File: config.mk
export PLATFORM = ihp-sg13g2
export DESIGN_NAME = mine_field_dp_flat
export DESIGN_NICKNAME = d
export VERILOG_FILES = /design/src/rtl/mine_field_dp_if.sv /design/src/rtl/mine_field_dp.sv /design/src/flat_wrapper.sv
export SDC_FILE = /design/constraint.sdc
export NUM_CORES = 1
export LEC_CHECK = 0
export ABC_AREA = 1
export BUFFER_PORTS_ARGS = -buffer_cell sg13g2_buf_2
export CAP_MARGIN = 15
export CELL_PAD_IN_SITES_DETAIL_PLACEMENT = 1
export CELL_PAD_IN_SITES_GLOBAL_PLACEMENT = 1
export CORE_MARGIN = 20
export CORE_UTILIZATION = 45
export DETAILED_ROUTE_END_ITERATION = 8
export GPL_ROUTABILITY_DRIVEN = 0
export PLACE_DENSITY_LB_ADDON = 0.1
export SLEW_MARGIN = 20
export SYNTH_ARGS = -nofsm -noshare
export SYNTH_HDL_FRONTEND = slang
export SYNTH_SLANG_ARGS = --single-unit
File: constraint.sdc
create_clock -name clka -period 3 [get_ports clka]
set_input_delay 0.15 -clock clka [delete_from_list [all_inputs] [get_ports clka]]
set_output_delay 0.15 -clock clka [all_outputs]
set_load 0.02 [all_outputs]
File: src/rtl/mine_field_dp_if.sv
// Command/response bundle between the game controller, the minesweeper datapath and the display.
interface mine_field_dp_if #(
    parameter int unsigned ROWS    = 5,
    parameter int unsigned COLS    = 5,
    parameter int unsigned SCORE_W = 32
);
    localparam int unsigned N     = ROWS * COLS;
    localparam int unsigned IDX_W = $clog2(N);

    logic               start;
    logic [N-1:0]       mines_in;
    logic               cmd_valid;
    logic               cmd_ready;
    logic [IDX_W-1:0]   data;
    logic               resp_valid;
    logic               resp_ready;
    logic [3:0]         n_nearby;
    logic               err;
    logic               gameover;
    logic               win;
    logic [N-1:0]       cleared;
    logic [SCORE_W-1:0] global_score;

    modport master (
        output start, mines_in, cmd_valid, data, resp_ready,
        input  cmd_ready, resp_valid, n_nearby, err, gameover, win, cleared, global_score
    );

    modport slave (
        input  start, mines_in, cmd_valid, data, resp_ready,
        output cmd_ready, resp_valid, n_nearby, err, gameover, win, cleared, global_score
    );
endinterface

File: src/rtl/mine_field_dp.sv
// Minesweeper datapath: validates a selected cell, counts its mines one neighbour per cycle.
// Optional MINE_AUTO_CLEAR_EN: a zero-count cell also clears its in-bound neighbours.
module mine_field_dp #(
    parameter int unsigned ROWS    = 5,
    parameter int unsigned COLS    = 5,
    parameter int unsigned SCORE_W = 32
) (
    input  logic           clka,
    input  logic           restart_n,
    mine_field_dp_if.slave bus
);
    localparam int unsigned N     = ROWS * COLS;
    localparam int unsigned IDX_W = $clog2(N);
    localparam int unsigned RC_W  = 4;
    localparam int unsigned CNT_W = 4;
    localparam int unsigned K_W   = 3;

    typedef enum logic [2:0] {
        S_IDLE, S_READY, S_CHECK, S_SCAN, S_RESOLVE, S_DONE
    } state_e;

    state_e             state_q,      state_d;
    logic [N-1:0]       mines_q,      mines_d;
    logic [N-1:0]       cleared_q,    cleared_d;
    logic [IDX_W-1:0]   data_q,       data_d;
    logic [RC_W-1:0]    row_q,        row_d;
    logic [RC_W-1:0]    col_q,        col_d;
    logic [K_W-1:0]     k_q,          k_d;
    logic [CNT_W-1:0]   counter_q,    counter_d;
    logic [3:0]         n_nearby_q,   n_nearby_d;
    logic               err_q,        err_d;
    logic               gameover_q,   gameover_d;
    logic               win_q,        win_d;
    logic [SCORE_W-1:0] score_q,      score_d;
    logic               cmd_ready_q,  cmd_ready_d;
    logic               resp_valid_q, resp_valid_d;
    logic               oob;

    // Neighbour k offsets, row-major around the centre cell.
    function automatic int nbr_dr(input logic [K_W-1:0] k);
        case (k)
            3'd0, 3'd1, 3'd2: return -1;
            3'd3, 3'd4:       return 0;
            default:          return 1;
        endcase
    endfunction

    function automatic int nbr_dc(input logic [K_W-1:0] k);
        case (k)
            3'd0, 3'd3, 3'd5: return -1;
            3'd1, 3'd6:       return 0;
            default:          return 1;
        endcase
    endfunction

    function automatic logic nbr_in(input logic [RC_W-1:0] r, input logic [RC_W-1:0] c,
                                    input logic [K_W-1:0] k);
        int nr;
        int nc;
        nr = int'(r) + nbr_dr(k);
        nc = int'(c) + nbr_dc(k);
        return (nr >= 0) && (nr < int'(ROWS)) && (nc >= 0) && (nc < int'(COLS));
    endfunction

    // Only meaningful when nbr_in() holds for the same arguments.
    function automatic logic [IDX_W-1:0] nbr_idx(input logic [RC_W-1:0] r, input logic [RC_W-1:0] c,
                                                 input logic [K_W-1:0] k);
        return IDX_W'((int'(r) + nbr_dr(k)) * int'(COLS) + int'(c) + nbr_dc(k));
    endfunction

    always_ff @(posedge clka or negedge restart_n) begin
        if (!restart_n) begin
            state_q      <= S_IDLE;
            mines_q      <= '0;
            cleared_q    <= '0;
            data_q       <= '0;
            row_q        <= '0;
            col_q        <= '0;
            k_q          <= '0;
            counter_q    <= '0;
            n_nearby_q   <= '0;
            err_q        <= 1'b0;
            gameover_q   <= 1'b0;
            win_q        <= 1'b0;
            score_q      <= '0;
            cmd_ready_q  <= 1'b0;
            resp_valid_q <= 1'b0;
        end else begin
            state_q      <= state_d;
            mines_q      <= mines_d;
            cleared_q    <= cleared_d;
            data_q       <= data_d;
            row_q        <= row_d;
            col_q        <= col_d;
            k_q          <= k_d;
            counter_q    <= counter_d;
            n_nearby_q   <= n_nearby_d;
            err_q        <= err_d;
            gameover_q   <= gameover_d;
            win_q        <= win_d;
            score_q      <= score_d;
            cmd_ready_q  <= cmd_ready_d;
            resp_valid_q <= resp_valid_d;
        end
    end

    always_comb begin
        state_d    = state_q;
        mines_d    = mines_q;
        cleared_d  = cleared_q;
        data_d     = data_q;
        row_d      = row_q;
        col_d      = col_q;
        k_d        = k_q;
        counter_d  = counter_q;
        n_nearby_d = n_nearby_q;
        err_d      = err_q;
        gameover_d = gameover_q;
        win_d      = win_q;
        score_d    = score_q;
        oob        = int'(data_q) >= int'(N);

        case (state_q)
            S_IDLE: ;
            S_READY: begin
                if (bus.cmd_valid && cmd_ready_q) begin
                    data_d  = bus.data;
                    state_d = S_CHECK;
                end
            end
            S_CHECK: begin
                if (oob) begin
                    err_d   = 1'b1;
                    state_d = S_DONE;
                end else if (cleared_q[data_q]) begin
                    err_d   = 1'b1;
                    state_d = S_DONE;
                end else if (mines_q[data_q]) begin
                    err_d              = 1'b0;
                    gameover_d         = 1'b1;
                    cleared_d[data_q]  = 1'b1;
                    state_d            = S_DONE;
                end else begin
                    err_d     = 1'b0;
                    counter_d = '0;
                    k_d       = '0;
                    row_d     = RC_W'(int'(data_q) / int'(COLS));
                    col_d     = RC_W'(int'(data_q) % int'(COLS));
                    state_d   = S_SCAN;
                end
            end
            S_SCAN: begin
                if (nbr_in(row_q, col_q, k_q) && mines_q[nbr_idx(row_q, col_q, k_q)]) begin
                    counter_d = counter_q + CNT_W'(1);
                end
                if (k_q == K_W'(7)) begin
                    state_d = S_RESOLVE;
                end else begin
                    k_d = k_q + K_W'(1);
                end
            end
            S_RESOLVE: begin
                cleared_d[data_q] = 1'b1;
                n_nearby_d        = counter_q;
`ifdef MINE_AUTO_CLEAR_EN
                if (counter_q == '0) begin
                    for (int k = 0; k < 8; k++) begin
                        if (nbr_in(row_q, col_q, K_W'(k))) begin
                            cleared_d[nbr_idx(row_q, col_q, K_W'(k))] = 1'b1;
                        end
                    end
                end
`endif
                if (&(mines_q | cleared_d)) begin
                    win_d      = 1'b1;
                    gameover_d = 1'b1;
                    if (score_q != '1) begin
                        score_d = score_q + SCORE_W'(1);
                    end
                end
                state_d = S_DONE;
            end
            S_DONE: begin
                if (bus.resp_ready) begin
                    state_d = S_READY;
                end
            end
            default: state_d = S_IDLE;
        endcase

        // New game overrides everything in flight, but the win tally survives.
        if (bus.start) begin
            mines_d    = bus.mines_in;
            cleared_d  = '0;
            gameover_d = 1'b0;
            win_d      = 1'b0;
            n_nearby_d = '0;
            err_d      = 1'b0;
            state_d    = S_READY;
        end

        cmd_ready_d  = (state_d == S_READY) && !gameover_d;
        resp_valid_d = (state_d == S_DONE);
    end

    assign bus.cmd_ready    = cmd_ready_q;
    assign bus.resp_valid   = resp_valid_q;
    assign bus.n_nearby     = n_nearby_q;
    assign bus.err          = err_q;
    assign bus.gameover     = gameover_q;
    assign bus.win          = win_q;
    assign bus.cleared      = cleared_q;
    assign bus.global_score = score_q;
endmodule

File: src/flat_wrapper.sv
// flat-port wrapper written by rule: the top's interface ports become plain ports
module mine_field_dp_flat 
#(
    parameter int unsigned ROWS    = 5,
    parameter int unsigned COLS    = 5,
    parameter int unsigned SCORE_W = 32
)
  (clka, restart_n, bus_start, bus_mines_in, bus_cmd_valid, bus_data, bus_resp_ready, bus_cmd_ready, bus_resp_valid, bus_n_nearby, bus_err, bus_gameover, bus_win, bus_cleared, bus_global_score);
  mine_field_dp_if #(.ROWS(ROWS), .COLS(COLS), .SCORE_W(SCORE_W)) bus_i ();
  input  logic clka;
  input  logic restart_n;
  input wire logic [$bits(bus_i.start)-1:0] bus_start;
  input wire logic [$bits(bus_i.mines_in)-1:0] bus_mines_in;
  input wire logic [$bits(bus_i.cmd_valid)-1:0] bus_cmd_valid;
  input wire logic [$bits(bus_i.data)-1:0] bus_data;
  input wire logic [$bits(bus_i.resp_ready)-1:0] bus_resp_ready;
  output wire logic [$bits(bus_i.cmd_ready)-1:0] bus_cmd_ready;
  output wire logic [$bits(bus_i.resp_valid)-1:0] bus_resp_valid;
  output wire logic [$bits(bus_i.n_nearby)-1:0] bus_n_nearby;
  output wire logic [$bits(bus_i.err)-1:0] bus_err;
  output wire logic [$bits(bus_i.gameover)-1:0] bus_gameover;
  output wire logic [$bits(bus_i.win)-1:0] bus_win;
  output wire logic [$bits(bus_i.cleared)-1:0] bus_cleared;
  output wire logic [$bits(bus_i.global_score)-1:0] bus_global_score;
  assign bus_i.start = bus_start;
  assign bus_i.mines_in = bus_mines_in;
  assign bus_i.cmd_valid = bus_cmd_valid;
  assign bus_i.data = bus_data;
  assign bus_i.resp_ready = bus_resp_ready;
  assign bus_cmd_ready = bus_i.cmd_ready;
  assign bus_resp_valid = bus_i.resp_valid;
  assign bus_n_nearby = bus_i.n_nearby;
  assign bus_err = bus_i.err;
  assign bus_gameover = bus_i.gameover;
  assign bus_win = bus_i.win;
  assign bus_cleared = bus_i.cleared;
  assign bus_global_score = bus_i.global_score;
  mine_field_dp #(.ROWS(ROWS), .COLS(COLS), .SCORE_W(SCORE_W)) u_core (.clka(clka), .restart_n(restart_n), .bus(bus_i));
endmodule
==> results.txt, run 1 <==
Final period util: 98.6%
Gr ovfl total: 0
CP startpoint kind: flop
Tightest Hold Check Type: input pin to flop
Final hold viol count: 0
Clk Tree Root Cell: buf_8
First-pass GRT wire length: 45100 um
Most frequent cells in the layout: 183 x nand2_1, 130 x inv_1, 111 x dfrbpq_1
Via density: 6.11
DRC errors left: 0
Io pins: 101
Max-fanout violation count: 1
#FFs+latches synth: 112
Reg clk slew, reported paths: 0.03 ns
Critical path arrival: 3.14 ns
Share of cells above drive strength 1: 13.0%
Critical hold path startpoint: bus_mines_in[7]
Clk buf depth: 2
PD cells: 447 mW/mm^2
Total CTS buffers: 17
Max Slew Vio Count: 0
Worst Hold Depth: 3
Port bufs: 100
DR iter-0 viols: 289
Largest net degree at the start of global routing: 17
Cell mode on critical path: nor3_2
Die Width: 206 um
Worst Reg-to-Reg Cells: 18
Sequential area share after synthesis: 44.4%
Initial antenna violation count: 0
Flop-to-flop setup slack: 0.04 ns
# nets final: 1128
Post-Place Setup Slack: 0.000981 ns
Syn nets: 955
Crit path largest cell delay: 0.22 ns
RR Endpoint: u_core.bus.global_score[26]$_DFFE_PN0P_
Setup violators final: 0
Max-cap violation count: 0
Initial Utilization: 45.9%
FP Rows: 43
Vias in the first global route: 6761
Tap cells: 0
Dpl hpwl: 23700 um
Sinks on Clock Net: 112
Antenna viol nets, final: 0
Critical Path End Type: flop
Crit-path cells: nand2_2 > nor3_2 > nand4_1 > nor3_2 > nand4_1 > nor3_2 > nand4_1 > nor3_2 > nand4_1 > nor3_2 > nand3_1 > nor3_2 > nand3_1 > buf_2 > buf_2 > nand3_1 > nand2_1 > nand2_1
GRT Overall Usage: 9.38%
Peak VDD IR: 0.0106 V
Routed WL: 29800 um
Setup CP Type: flop to flop
Metal3 Wirelength: 13500 um
Commonest non-fill, non-tap cell in the layout: nand2_1
Slew margin rel.: 84.5%
Mean area per synthesized cell: 13.4 sq um
Hold slack: 0.0188 ns
Status: complete, but fails checks
N_diodes: 0
Post-DP Area: 0.0135 sq mm
Clock latency on the worst-skew pair: 0.31 ns
Number of synthesis warnings: 1
Post-Synthesis Cell Area: 0.0124 sq mm
First-pass iteration count of the detailed router: 5
LEAKAGE: 737 nW
Die Height: 206 um
Violations in the final reports: max-fanout violations
Core ar.: 0.0269 sq mm
TritonCTS clock tree: built
Metal2 WL: 15500 um
Final Total Pwr: 6.47 mW
Maximum clock frequency: 338 MHz
WL Metal4: 691 um
Master of the slowest instance on the critical path: dfrbpq_1
CTS H-Tree Depth: 4
Die area: 0.0423 sq mm
Setup slack after layout: 0.0428 ns
CP Data Required Time: 3.18 ns
Worst Path Max Fanout: 8
Minimum clock period: 2.96 ns
Post-Layout Inst Area: 0.0145 sq mm
Syn-to-layout area delta: 17.0%
Worst Hold End: u_core.mines_q[7]$_DFFE_PN0P_
Slew @ Worst Pin: 0.388 ns
Post-synthesis cell count: 920
DR vias: 6666
Worst r2r src: u_core.bus.global_score[1]$_DFFE_PN0P_
Fin Clk Skew: 0.0163 ns
DR WL/cell: 27.3 um
Synth unique cells: 29
sequential cells by signal (all words and copies together) (netlist names):
signal and flops:
u_core.k_q 3, u_core.bus.err 1, u_core.col_q 3, u_core.counter_q 4, u_core.bus.gameover 1, u_core.state_q 3, u_core.bus.n_nearby 4, u_core.bus.resp_valid 1
u_core.bus.win 1, u_core.mines_q 25, u_core.bus.global_score 32, u_core.bus.cmd_ready 1, u_core.row_q 3, u_core.bus.cleared 25, u_core.data_q 5
area by class of cell:
type / count / area, sq um
Multi-Input combinational cell: 632 / 5800
Timing Repair Buffer: 200 / 1730
Fill cell: 1935 / 12400
Inverter: 130 / 708
Clock buffer: 17 / 749
Sequential cell: 112 / 5490
cell families after synthesis:
| logic type | share of synthesized area (%) |
|---|---|
| muxes | 2.05 |
| buffers and inverters | 8.88 |
| AOI/OAI and AO/OA | 13.2 |
| and+or+nand+nor | 28.7 |
| xor gates and xnor gates | 2.82 |
| DFF | 44.4 |
repair_timing:
item / in CTS / in global routing
endpoints found under the setup margin: 4 / 34
hold endpoints to repair: 4 / 0
setup buffers: 1 / 21
hold buffers: 4 / 0
pin swaps: 1 / 15
resized for setup: 0 / 11
where the power goes:
group	total, mW	internal [mW]	switching (mW)
combinational	2.80	0.975	1.83
clock	1.22	0.800	0.417
sequential	2.45	2.30	0.145
Yosys cell counts (all sizes together):
| cell type | number | area share (%) |
|---|---|---|
| nand2b | 10 | 0.73 |
| nor3 | 18 | 1.7 |
| mux2 | 14 | 2.1 |
| nor4 | 7 | 0.62 |
| buf | 46 | 3.2 |
| and4 | 1 | 0.12 |
| nor2 | 70 | 4.1 |
| nand2 | 186 | 11 |
| nand3 | 71 | 5.2 |
| xor2 | 6 | 0.70 |
| nor2b | 9 | 0.66 |
| inv | 130 | 5.7 |
| a221oi | 6 | 0.70 |
| dfrbpq | 112 | 44 |
| or2 | 2 | 0.15 |
| a21o | 4 | 0.41 |
| o21ai | 85 | 6.2 |
| nand3b | 9 | 0.92 |
| and2 | 1 | 0.073 |
| nand4 | 35 | 3.1 |
| xnor2 | 18 | 2.1 |
| a21oi | 60 | 4.4 |
| a22oi | 16 | 1.4 |
| and3 | 4 | 0.41 |
stage by stage:
step	utilization [%]	cells	setup TNS, ns
4_1_cts	53.1	1070	0
3_5_place_dp	50.0	1048	0
3_3_place_gp	50.0	1048	0
6_report	53.8	1091	0
5_1_grt	53.8	1091	-1.68
2_1_floorplan	-	920	0
critical path, delay by kind of cell, from the launching register on:
| family | cells | cell delay (ns) |
|---|---|---|
| AND/OR/NAND/NOR | 16 | 2.37 |
| buffers and inverters | 2 | 0.27 |
| flip-flops | 1 | 0.22 |
how the worst max path moves through the flow:
stage                                                      start  cells past startpoint                                       to
final                     u_core.bus.global_score[1]$_DFFE_PN0P_                     18  u_core.bus.global_score[26]$_DFFE_PN0P_
after global routing      u_core.bus.global_score[1]$_DFFE_PN0P_                     18  u_core.bus.global_score[26]$_DFFE_PN0P_
after CTS                 u_core.bus.global_score[0]$_DFFE_PN0P_                     18  u_core.bus.global_score[14]$_DFFE_PN0P_
after detailed placement  u_core.bus.global_score[0]$_DFFE_PN0P_                     18  u_core.bus.global_score[14]$_DFFE_PN0P_
after global placement    u_core.bus.global_score[0]$_DFFE_PN0P_                     17  u_core.bus.global_score[24]$_DFFE_PN0P_
after floorplan           u_core.bus.global_score[0]$_DFFE_PN0P_                     18  u_core.bus.global_score[19]$_DFFE_PN0P_
metal layers:
layer | up-vias | global-route usage [%] | part of all wire [%]
Metal1 | 3471 | - | -
Metal2 | 3080 | 23.1 | 52
Metal3 | 113 | 15.2 | 45
Metal4 | 2 | 0.117 | 2.3
Metal5 | - | 0 | 0.0067
(Power assumes the default switching activity.)
==> run 2, diff against run 1 <==
Settings changed: REMOVE_ABC_BUFFERS set to 1.
Clock period 3 ns to 2.76 ns, I/O delays scaled along.
==> run 2 against run 1 <==
The flow still finishes with violations (max-fanout violations). Die area stayed put. Hold slack got worse by 0.0063 ns. Via count about the same. Clock-buffer cell count stayed put. Clock skew shrank 0.011 ns. Cell count rose by 2.7%. Sequential power is 9.0% higher. Fmax grew 13%. Global-route usage hardly changed. Non-clock buffer count increased by 29. Critical path type unchanged. Critical endpoint is now u_core.bus.global_score[0]$_DFFE_PN0P_. Highest routed layer unchanged.
==> results.txt, run 2 (synthesis gave the netlist of run 1 again) <==
Master of the slowest instance on the critical path: dfrbpq_2
Reg clk slew, reported paths: 0.03 ns (about the same)
Delay-heaviest family, CP: simple AND/OR/NAND/NOR gates
Share of cells above drive strength 1: 13.5% (+0.47 points)
Via density: 5.96 (-2.5%)
Total CTS buffers: 17 (unchanged)
DR vias: 6672 (+0.090%)
FP Rows: 43 (unchanged)
DRC errors left: 0 (unchanged)
GRT Overall Usage: 9.37% (-0.012 points)
Die area: 0.0423 sq mm (unchanged)
Tightest Hold Check Type: input pin to flop
CP startpoint kind: flop
Max-cap violation count: 0 (unchanged)
Post-route insts no fill: 1120 (+2.7%)
Port bufs: 100 (unchanged)
Violations in the final reports: max-fanout violations
PD cells: 479 mW/mm^2 (+7.1%)
Status: complete, but fails checks
Most frequent cells in the layout: 182 x nand2_1, 130 x inv_1, 109 x dfrbpq_1
Slew margin rel.: 87.5% (+2.9 points)
Final period util: 94.8% (-3.7 points)
First-pass GRT wire length: 45500 um (+0.93%)
Die Width: 206 um (unchanged)
Slew @ Worst Pin: 0.314 ns (-0.0739 ns)
Switch Pwr: 2.65 mW (+11%)
Clk Tree Root Cell: buf_8
Largest register FFs: 32 (unchanged)
Commonest non-fill, non-tap cell in the layout: nand2_1
Critical Path End Type: flop
N_diodes: 0 (unchanged)
Largest net degree at the start of global routing: 17 (unchanged)
Die Height: 206 um (unchanged)
CP Buf/Inv Count: 2 (unchanged)
Crit-path cells: nand2_2 > nor3_2 > nand4_1 > nor3_2 > nand4_1 > nor3_2 > nand4_1 > nor3_2 > nand4_1 > nor3_2 > nand3_1 > nor3_2 > nand3_1 > buf_2 > buf_8 > nand2_2 > xnor2_1
Sw Ratio: 37.2% (+0.26 points)
CP Data Required Time: 2.94 ns (-0.24 ns)
Crit path largest cell delay: 0.20 ns (-0.02 ns)
Dpl hpwl: 23600 um (-0.41%)
Cell mode on critical path: nor3_2
Clk buf depth: 2 (unchanged)
Initial antenna violation count: 0 (unchanged)
Minimum clock period: 2.62 ns (-0.340 ns)
Worst Path Max Fanout: 7 (-1)
DR iter-0 viols: 289 (unchanged)
Io pins: 101 (unchanged)
LEAKAGE: 716 nW (-2.9%)
RSZ-0062 raised after global routing: yes
Routed WL: 30000 um (+0.65%)
Core ar.: 0.0269 sq mm (unchanged)
Critical path arrival: 2.80 ns (-0.34 ns)
CTS H-Tree Depth: 4 (unchanged)
Initial Utilization: 45.9% (unchanged)
Maximum clock frequency: 382 MHz (+13%)
Setup Total Neg Slack: 0 ns (unchanged)
Final hold viol count: 0 (unchanged)
Tap cells: 0 (unchanged)
TritonCTS clock tree: built
P_int: 4.47 mW (+9.6%)
Combinational power share: 43.7% (+0.4 points)
DR WL/cell: 26.8 um (-2.0%)
First-pass iteration count of the detailed router: 4 (-1)
Vias in the first global route: 6933 (+2.5%)
Max-fanout violation count: 1 (unchanged)
Syn-to-layout area delta: 20.3%
Setup violators final: 0 (unchanged)
Sinks on Clock Net: 112 (unchanged)
Setup CP Type: flop to flop
Clock latency on the worst-skew pair: 0.31 ns (about the same)
Fin Clk Skew: 0.00491 ns (-0.0114 ns)
Part of the power in registers: 37.5% (-0.3 points)
Clk network pwr share: 18.8% (about the same)
Placed cells: 1061 (+1.2%)
# nets final: 1157 (+2.6%)
Antenna viol nets, final: 0 (unchanged)
Peak VDD IR: 0.0269 V (+150%)
Gr ovfl total: 0 (unchanged)
Max Slew Vio Count: 0 (unchanged)
[run 2: cell types whose count changed in the layout (fill, tap and decap cells not counted), moves of 3 or more]
cell	delta
buf_1	+17
dlygate4sd3_1	+10
buf_8	+5
buf_2	-3
[run 2: power by group through the flow]
| stage | logic [mW] | registers (mW) | clock network, mW |
|---|---|---|---|
| after global routing | 3.52 | 2.70 | 1.42 |
| after global placement | 2.91 | 2.69 | 0 |
| after detailed placement | 2.97 | 2.69 | 0 |
| after CTS | 3.01 | 2.67 | 1.35 |
| after floorplan | 2.05 | 2.68 | 0 |
| final | 3.11 | 2.67 | 1.33 |
[run 2: worst paths after layout]
kind / start / end / slack, ns / depth (start not counted)
setup / recovery: u_core.bus.global_score[0]$_DFFE_PN0P_ / u_core.bus.global_score[0]$_DFFE_PN0P_ / 0.14 / 17
hold reg to reg: u_core.bus.win$_DFFE_PN0P_ / u_core.bus.win$_DFFE_PN0P_ / 0.30 / 2
min in group asynchronous: restart_n / u_core.counter_q[2]$_DFFE_PN0P_ / 0.12 / 1
max in group asynchronous: restart_n / u_core.bus.cleared[1]$_DFFE_PN0P_ / 1.90 / 4
setup reg to reg: u_core.bus.global_score[0]$_DFFE_PN0P_ / u_core.bus.global_score[0]$_DFFE_PN0P_ / 0.14 / 17
hold / removal: bus_data[0] / u_core.data_q[0]$_DFFE_PN0P_ / 0.01 / 3
[run 2: worst reg2reg max path: cells and delay by family, from the launching register on]
kind,cells,stage delay [ns]
flip-flops,1,0.20
XOR/XNOR,1,0.09
buffers and inverters,2,0.23
AND/OR/NAND/NOR,14,1.97
[run 2: layout make-up]
class	count	area [sq um]
fillers	1927	12000
multi-input cells	632	5820
flip-flops and latches	112	5490
repair buffers	229	2100
clock buffers	17	749
inverters	130	708
[run 2: layer usage]
metal,global-route usage (%),routed length (um)
Metal2,23.3,16200
Metal3,15.1,13400
Metal4,0,360
Metal5,0,19
[run 2: stage by stage]
| stage | area [sq um] | hold slack (ns) | power [mW] | utilization (%) | setup slack [ns] |
|---|---|---|---|---|---|
| 2_1_floorplan | 12000 | 0.194 | 4.73 | - | -0.494 |
| 3_3_place_gp | 13600 | 0.286 | 5.60 | 50.4 | 0.194 |
| 3_5_place_dp | 13600 | 0.298 | 5.66 | 50.4 | 0.0318 |
| 5_1_grt | 14900 | 0.00148 | 7.63 | 55.3 | -0.145 |
| 4_1_cts | 14600 | 0.00117 | 7.03 | 54.1 | 0.0447 |
| 6_report | 14900 | 0.0125 | 7.12 | 55.3 | 0.142 |
[run 2: timing repair]
item	in CTS	in global routing
endpoints found under the setup margin	1	34
pin swaps	0	17
setup buffers	1	27
hold buffers	14	0
endpoints found under the hold margin	14	0
resized for setup	0	29
==> run 3, diff against run 2 <==
==> constraint.sdc (replaced) <==
create_clock -name clka -period 2.76 [get_ports clka]
set_input_delay 0.414 -clock clka [delete_from_list [all_inputs] [get_ports clka]]
set_output_delay 0.414 -clock clka [all_outputs]
set_load 0.02 [all_outputs]
==> run 3 against run 2 <==
The flow finishes with violations (max-fanout violations, negative setup slack). Register-to-register slack worse by 0.18 ns. Core utilization shrank 1.3 points. Wire length shrank 0.79%. Sequential power hardly changed. Via count shrank 1.6%. Clock-buffer cell count unchanged. Setup slack lost 0.18 ns. Clock skew hardly changed. Highest routed layer unchanged.
==> results.txt, run 3 (synthesis gave the netlist of run 1 again) <==
Critical Path End Type: flop
Largest net degree at the start of global routing: 17 (unchanged)
Slew @ Worst Pin: 0.317 ns (+0.00295 ns)
Initial antenna violation count: 0 (unchanged)
TritonCTS clock tree: built
Largest register FFs: 32 (unchanged)
Setup slack after layout: -0.0372 ns (-0.180 ns)
Share of cells above drive strength 1: 13.6% (+0.093 points)
CP startpoint kind: flop
Max Slew Vio Count: 0 (unchanged)
Routed WL: 29700 um (-0.79%)
Worst Reg-to-Reg Cells: 20 (+3)
Port bufs: 100 (unchanged)
GRT Overall Usage: 9.24% (-0.13 points)
RR Endpoint: u_core.bus.global_score[31]$_DFFE_PN0P_
Gr ovfl total: 0 (unchanged)
Setup crit end: u_core.bus.global_score[31]$_DFFE_PN0P_
Flop-to-flop setup slack: -0.04 ns (-0.18 ns)
Total CTS buffers: 17 (unchanged)
Part of the power in registers: 37.6% (about the same)
DRC errors left: 0 (unchanged)
Setup violators final: 2 (+2)
Max-cap violation count: 0 (unchanged)
Final period util: 101% (+6.5 points)
Fin Clk Skew: 0.00487 ns (-0.0000412 ns)
Sinks on Clock Net: 112 (unchanged)
Die Height: 206 um (unchanged)
Io pins: 101 (unchanged)
Setup CP Type: flop to flop
Die Width: 206 um (unchanged)
Status: complete, but fails checks
CTS H-Tree Depth: 4 (unchanged)
Clk buf depth: 2 (unchanged)
P_int: 4.46 mW (-0.20%)
Violations in the final reports: max-fanout violations, negative setup slack
FP Rows: 43 (unchanged)
# nets final: 1142 (-1.3%)
Tap cells: 0 (unchanged)
Minimum clock period: 2.80 ns (+0.180 ns)
Core ar.: 0.0269 sq mm (unchanged)
RSZ-0062 raised after global routing: yes
Metal2 Use GR: 22.8% (-0.47 points)
Syn-to-layout area delta: 17.5%
Sw Ratio: 37.1% (-0.065 points)
Combinational power share: 43.7% (about the same)
Hold slack: 0.283 ns (+0.270 ns)
Grt peak-use layer: Metal2
Via density: 5.94 (-0.28%)
Worst Hold Depth: 3 (unchanged)
Final hold viol count: 0 (unchanged)
DR WL/cell: 26.9 um (+0.56%)
Hold-fix buffers, CTS: 0 (-14)
Post-Layout Inst Area: 0.0145 sq mm (-2.3%)
Commonest non-fill, non-tap cell in the layout: nand2_1
Final core occ: 54.0% (-1.3 points)
PD cells: 488 mW/mm^2 (+2.0%)
Slew margin rel.: 87.4% (-0.12 points)
Reg clk slew, reported paths: 0.03 ns (about the same)
Worst r2r src: u_core.bus.global_score[0]$_DFFE_PN0P_
Maximum clock frequency: 358 MHz (-6.4%)
Max-fanout violation count: 1 (unchanged)
Clock latency on the worst-skew pair: 0.30 ns (about the same)
Dpl hpwl: 23700 um (+0.57%)
Worst Path Max Fanout: 4 (-3)
Post-Place Setup Slack: 0.0277 ns (-0.00416 ns)
Initial Utilization: 45.9% (unchanged)
CP Data Required Time: 2.95 ns (about the same)
Tightest Hold Check Type: input pin to flop
Post-DP Area: 0.0135 sq mm (-0.17%)
Switch Pwr: 2.64 mW (-0.48%)
LEAKAGE: 731 nW (+2.1%)
Metal3 Use GR: 15.0% (-0.098 points)
N_diodes: 0 (unchanged)
DR iter-0 viols: 292 (+1.0%)
First-pass iteration count of the detailed router: 5 (+1)
Peak VDD IR: 0.00968 V (-64%)
Clk network pwr share: 18.7% (about the same)
Metal4 Use GR: 0.0106% (+0.011 points)
Most frequent cells in the layout: 181 x nand2_1, 130 x inv_1, 115 x buf_2
Critical path arrival: 2.98 ns (+0.18 ns)
First-pass GRT wire length: 45100 um (-0.82%)
Worst setup path startpoint: u_core.bus.global_score[0]$_DFFE_PN0P_
Vias in the first global route: 6782 (-2.2%)
Die area: 0.0423 sq mm (unchanged)
Clk Tree Root Cell: buf_8
Antenna viol nets, final: 0 (unchanged)
DR vias: 6564 (-1.6%)
==> run 3: changes by cell type in the layout (fill, tap and decap cells not counted), moves of 2 or more <==
cell,before,now
buf_2,107,115
a21oi_2,3,1
nor2_1,68,70
dlygate4sd3_1,14,0
buf_1,100,97
buf_8,8,1
a21oi_1,57,59
nor2_2,2,0
==> run 3: how the worst min path moves through the flow <==
stage	start	endpoint	slack (ns)
after floorplan	u_core.counter_q[2]$_DFFE_PN0P_	u_core.counter_q[2]$_DFFE_PN0P_	0.29
after global placement	u_core.bus.global_score[13]$_DFFE_PN0P_	u_core.bus.global_score[13]$_DFFE_PN0P_	0.29
after detailed placement	u_core.bus.global_score[3]$_DFFE_PN0P_	u_core.bus.global_score[3]$_DFFE_PN0P_	0.30
after CTS	bus_mines_in[14]	u_core.mines_q[14]$_DFFE_PN0P_	0.26
after global routing	bus_mines_in[17]	u_core.mines_q[17]$_DFFE_PN0P_	0.26
final	bus_mines_in[17]	u_core.mines_q[17]$_DFFE_PN0P_	0.28
==> run 3: routing by layer <==
| layer | vias up | wire length, um |
|---|---|---|
| Metal5 | - | 16 |
| Metal4 | 2 | 627 |
| Metal3 | 117 | 13300 |
| Metal2 | 2951 | 15800 |
| Metal1 | 3494 | - |
==> run 3: power groups by stage <==
stage / Combinational [mW] / Clock (mW) / Sequential [mW]
2_1_floorplan: 2.05 / 0 / 2.68
6_report: 3.10 / 1.33 / 2.67
3_5_place_dp: 2.98 / 0 / 2.69
3_3_place_gp: 2.92 / 0 / 2.69
5_1_grt: 3.48 / 1.41 / 2.70
4_1_cts: 3.00 / 1.36 / 2.67
==> run 3: critical path, stage by stage (launching register included) <==
cell and delay (ns):
dfrbpq_2 0.21, nand2_2 0.08, nor3_2 0.15, nand4_1 0.17, nor3_2 0.13, nand4_1 0.18
nor3_2 0.16, nand4_1 0.22, nor3_2 0.15, nand4_1 0.11, buf_2 0.11, nor3_2 0.12
nand3_1 0.16, nor3_2 0.13, buf_1 0.09, buf_1 0.07, buf_1 0.06, buf_1 0.08
buf_2 0.09, and3_1 0.12, nand2b_1 0.07
==> run 3: layout make-up <==
type | instances | area, sq um
fillers | 1955 | 12400
multi-input cells | 632 | 5810
flip-flops and latches | 112 | 5490
repair buffers | 214 | 1780
clock buffers | 17 | 749
inverters | 130 | 708
==> run 3: timing repair <==
action	CTS	global route
endpoints found under the setup margin	0	34
gates resized for setup	0	20
setup buffers	0	24
==> run 3: through the flow <==
step	cells	TNS, ns	power, mW
2_1_floorplan	874	-10.72	4.73
4_1_cts	1081	0	7.03
3_5_place_dp	1064	0	5.67
6_report	1105	-0.0671	7.10
5_1_grt	1105	-6.52	7.58
3_3_place_gp	1064	0	5.61
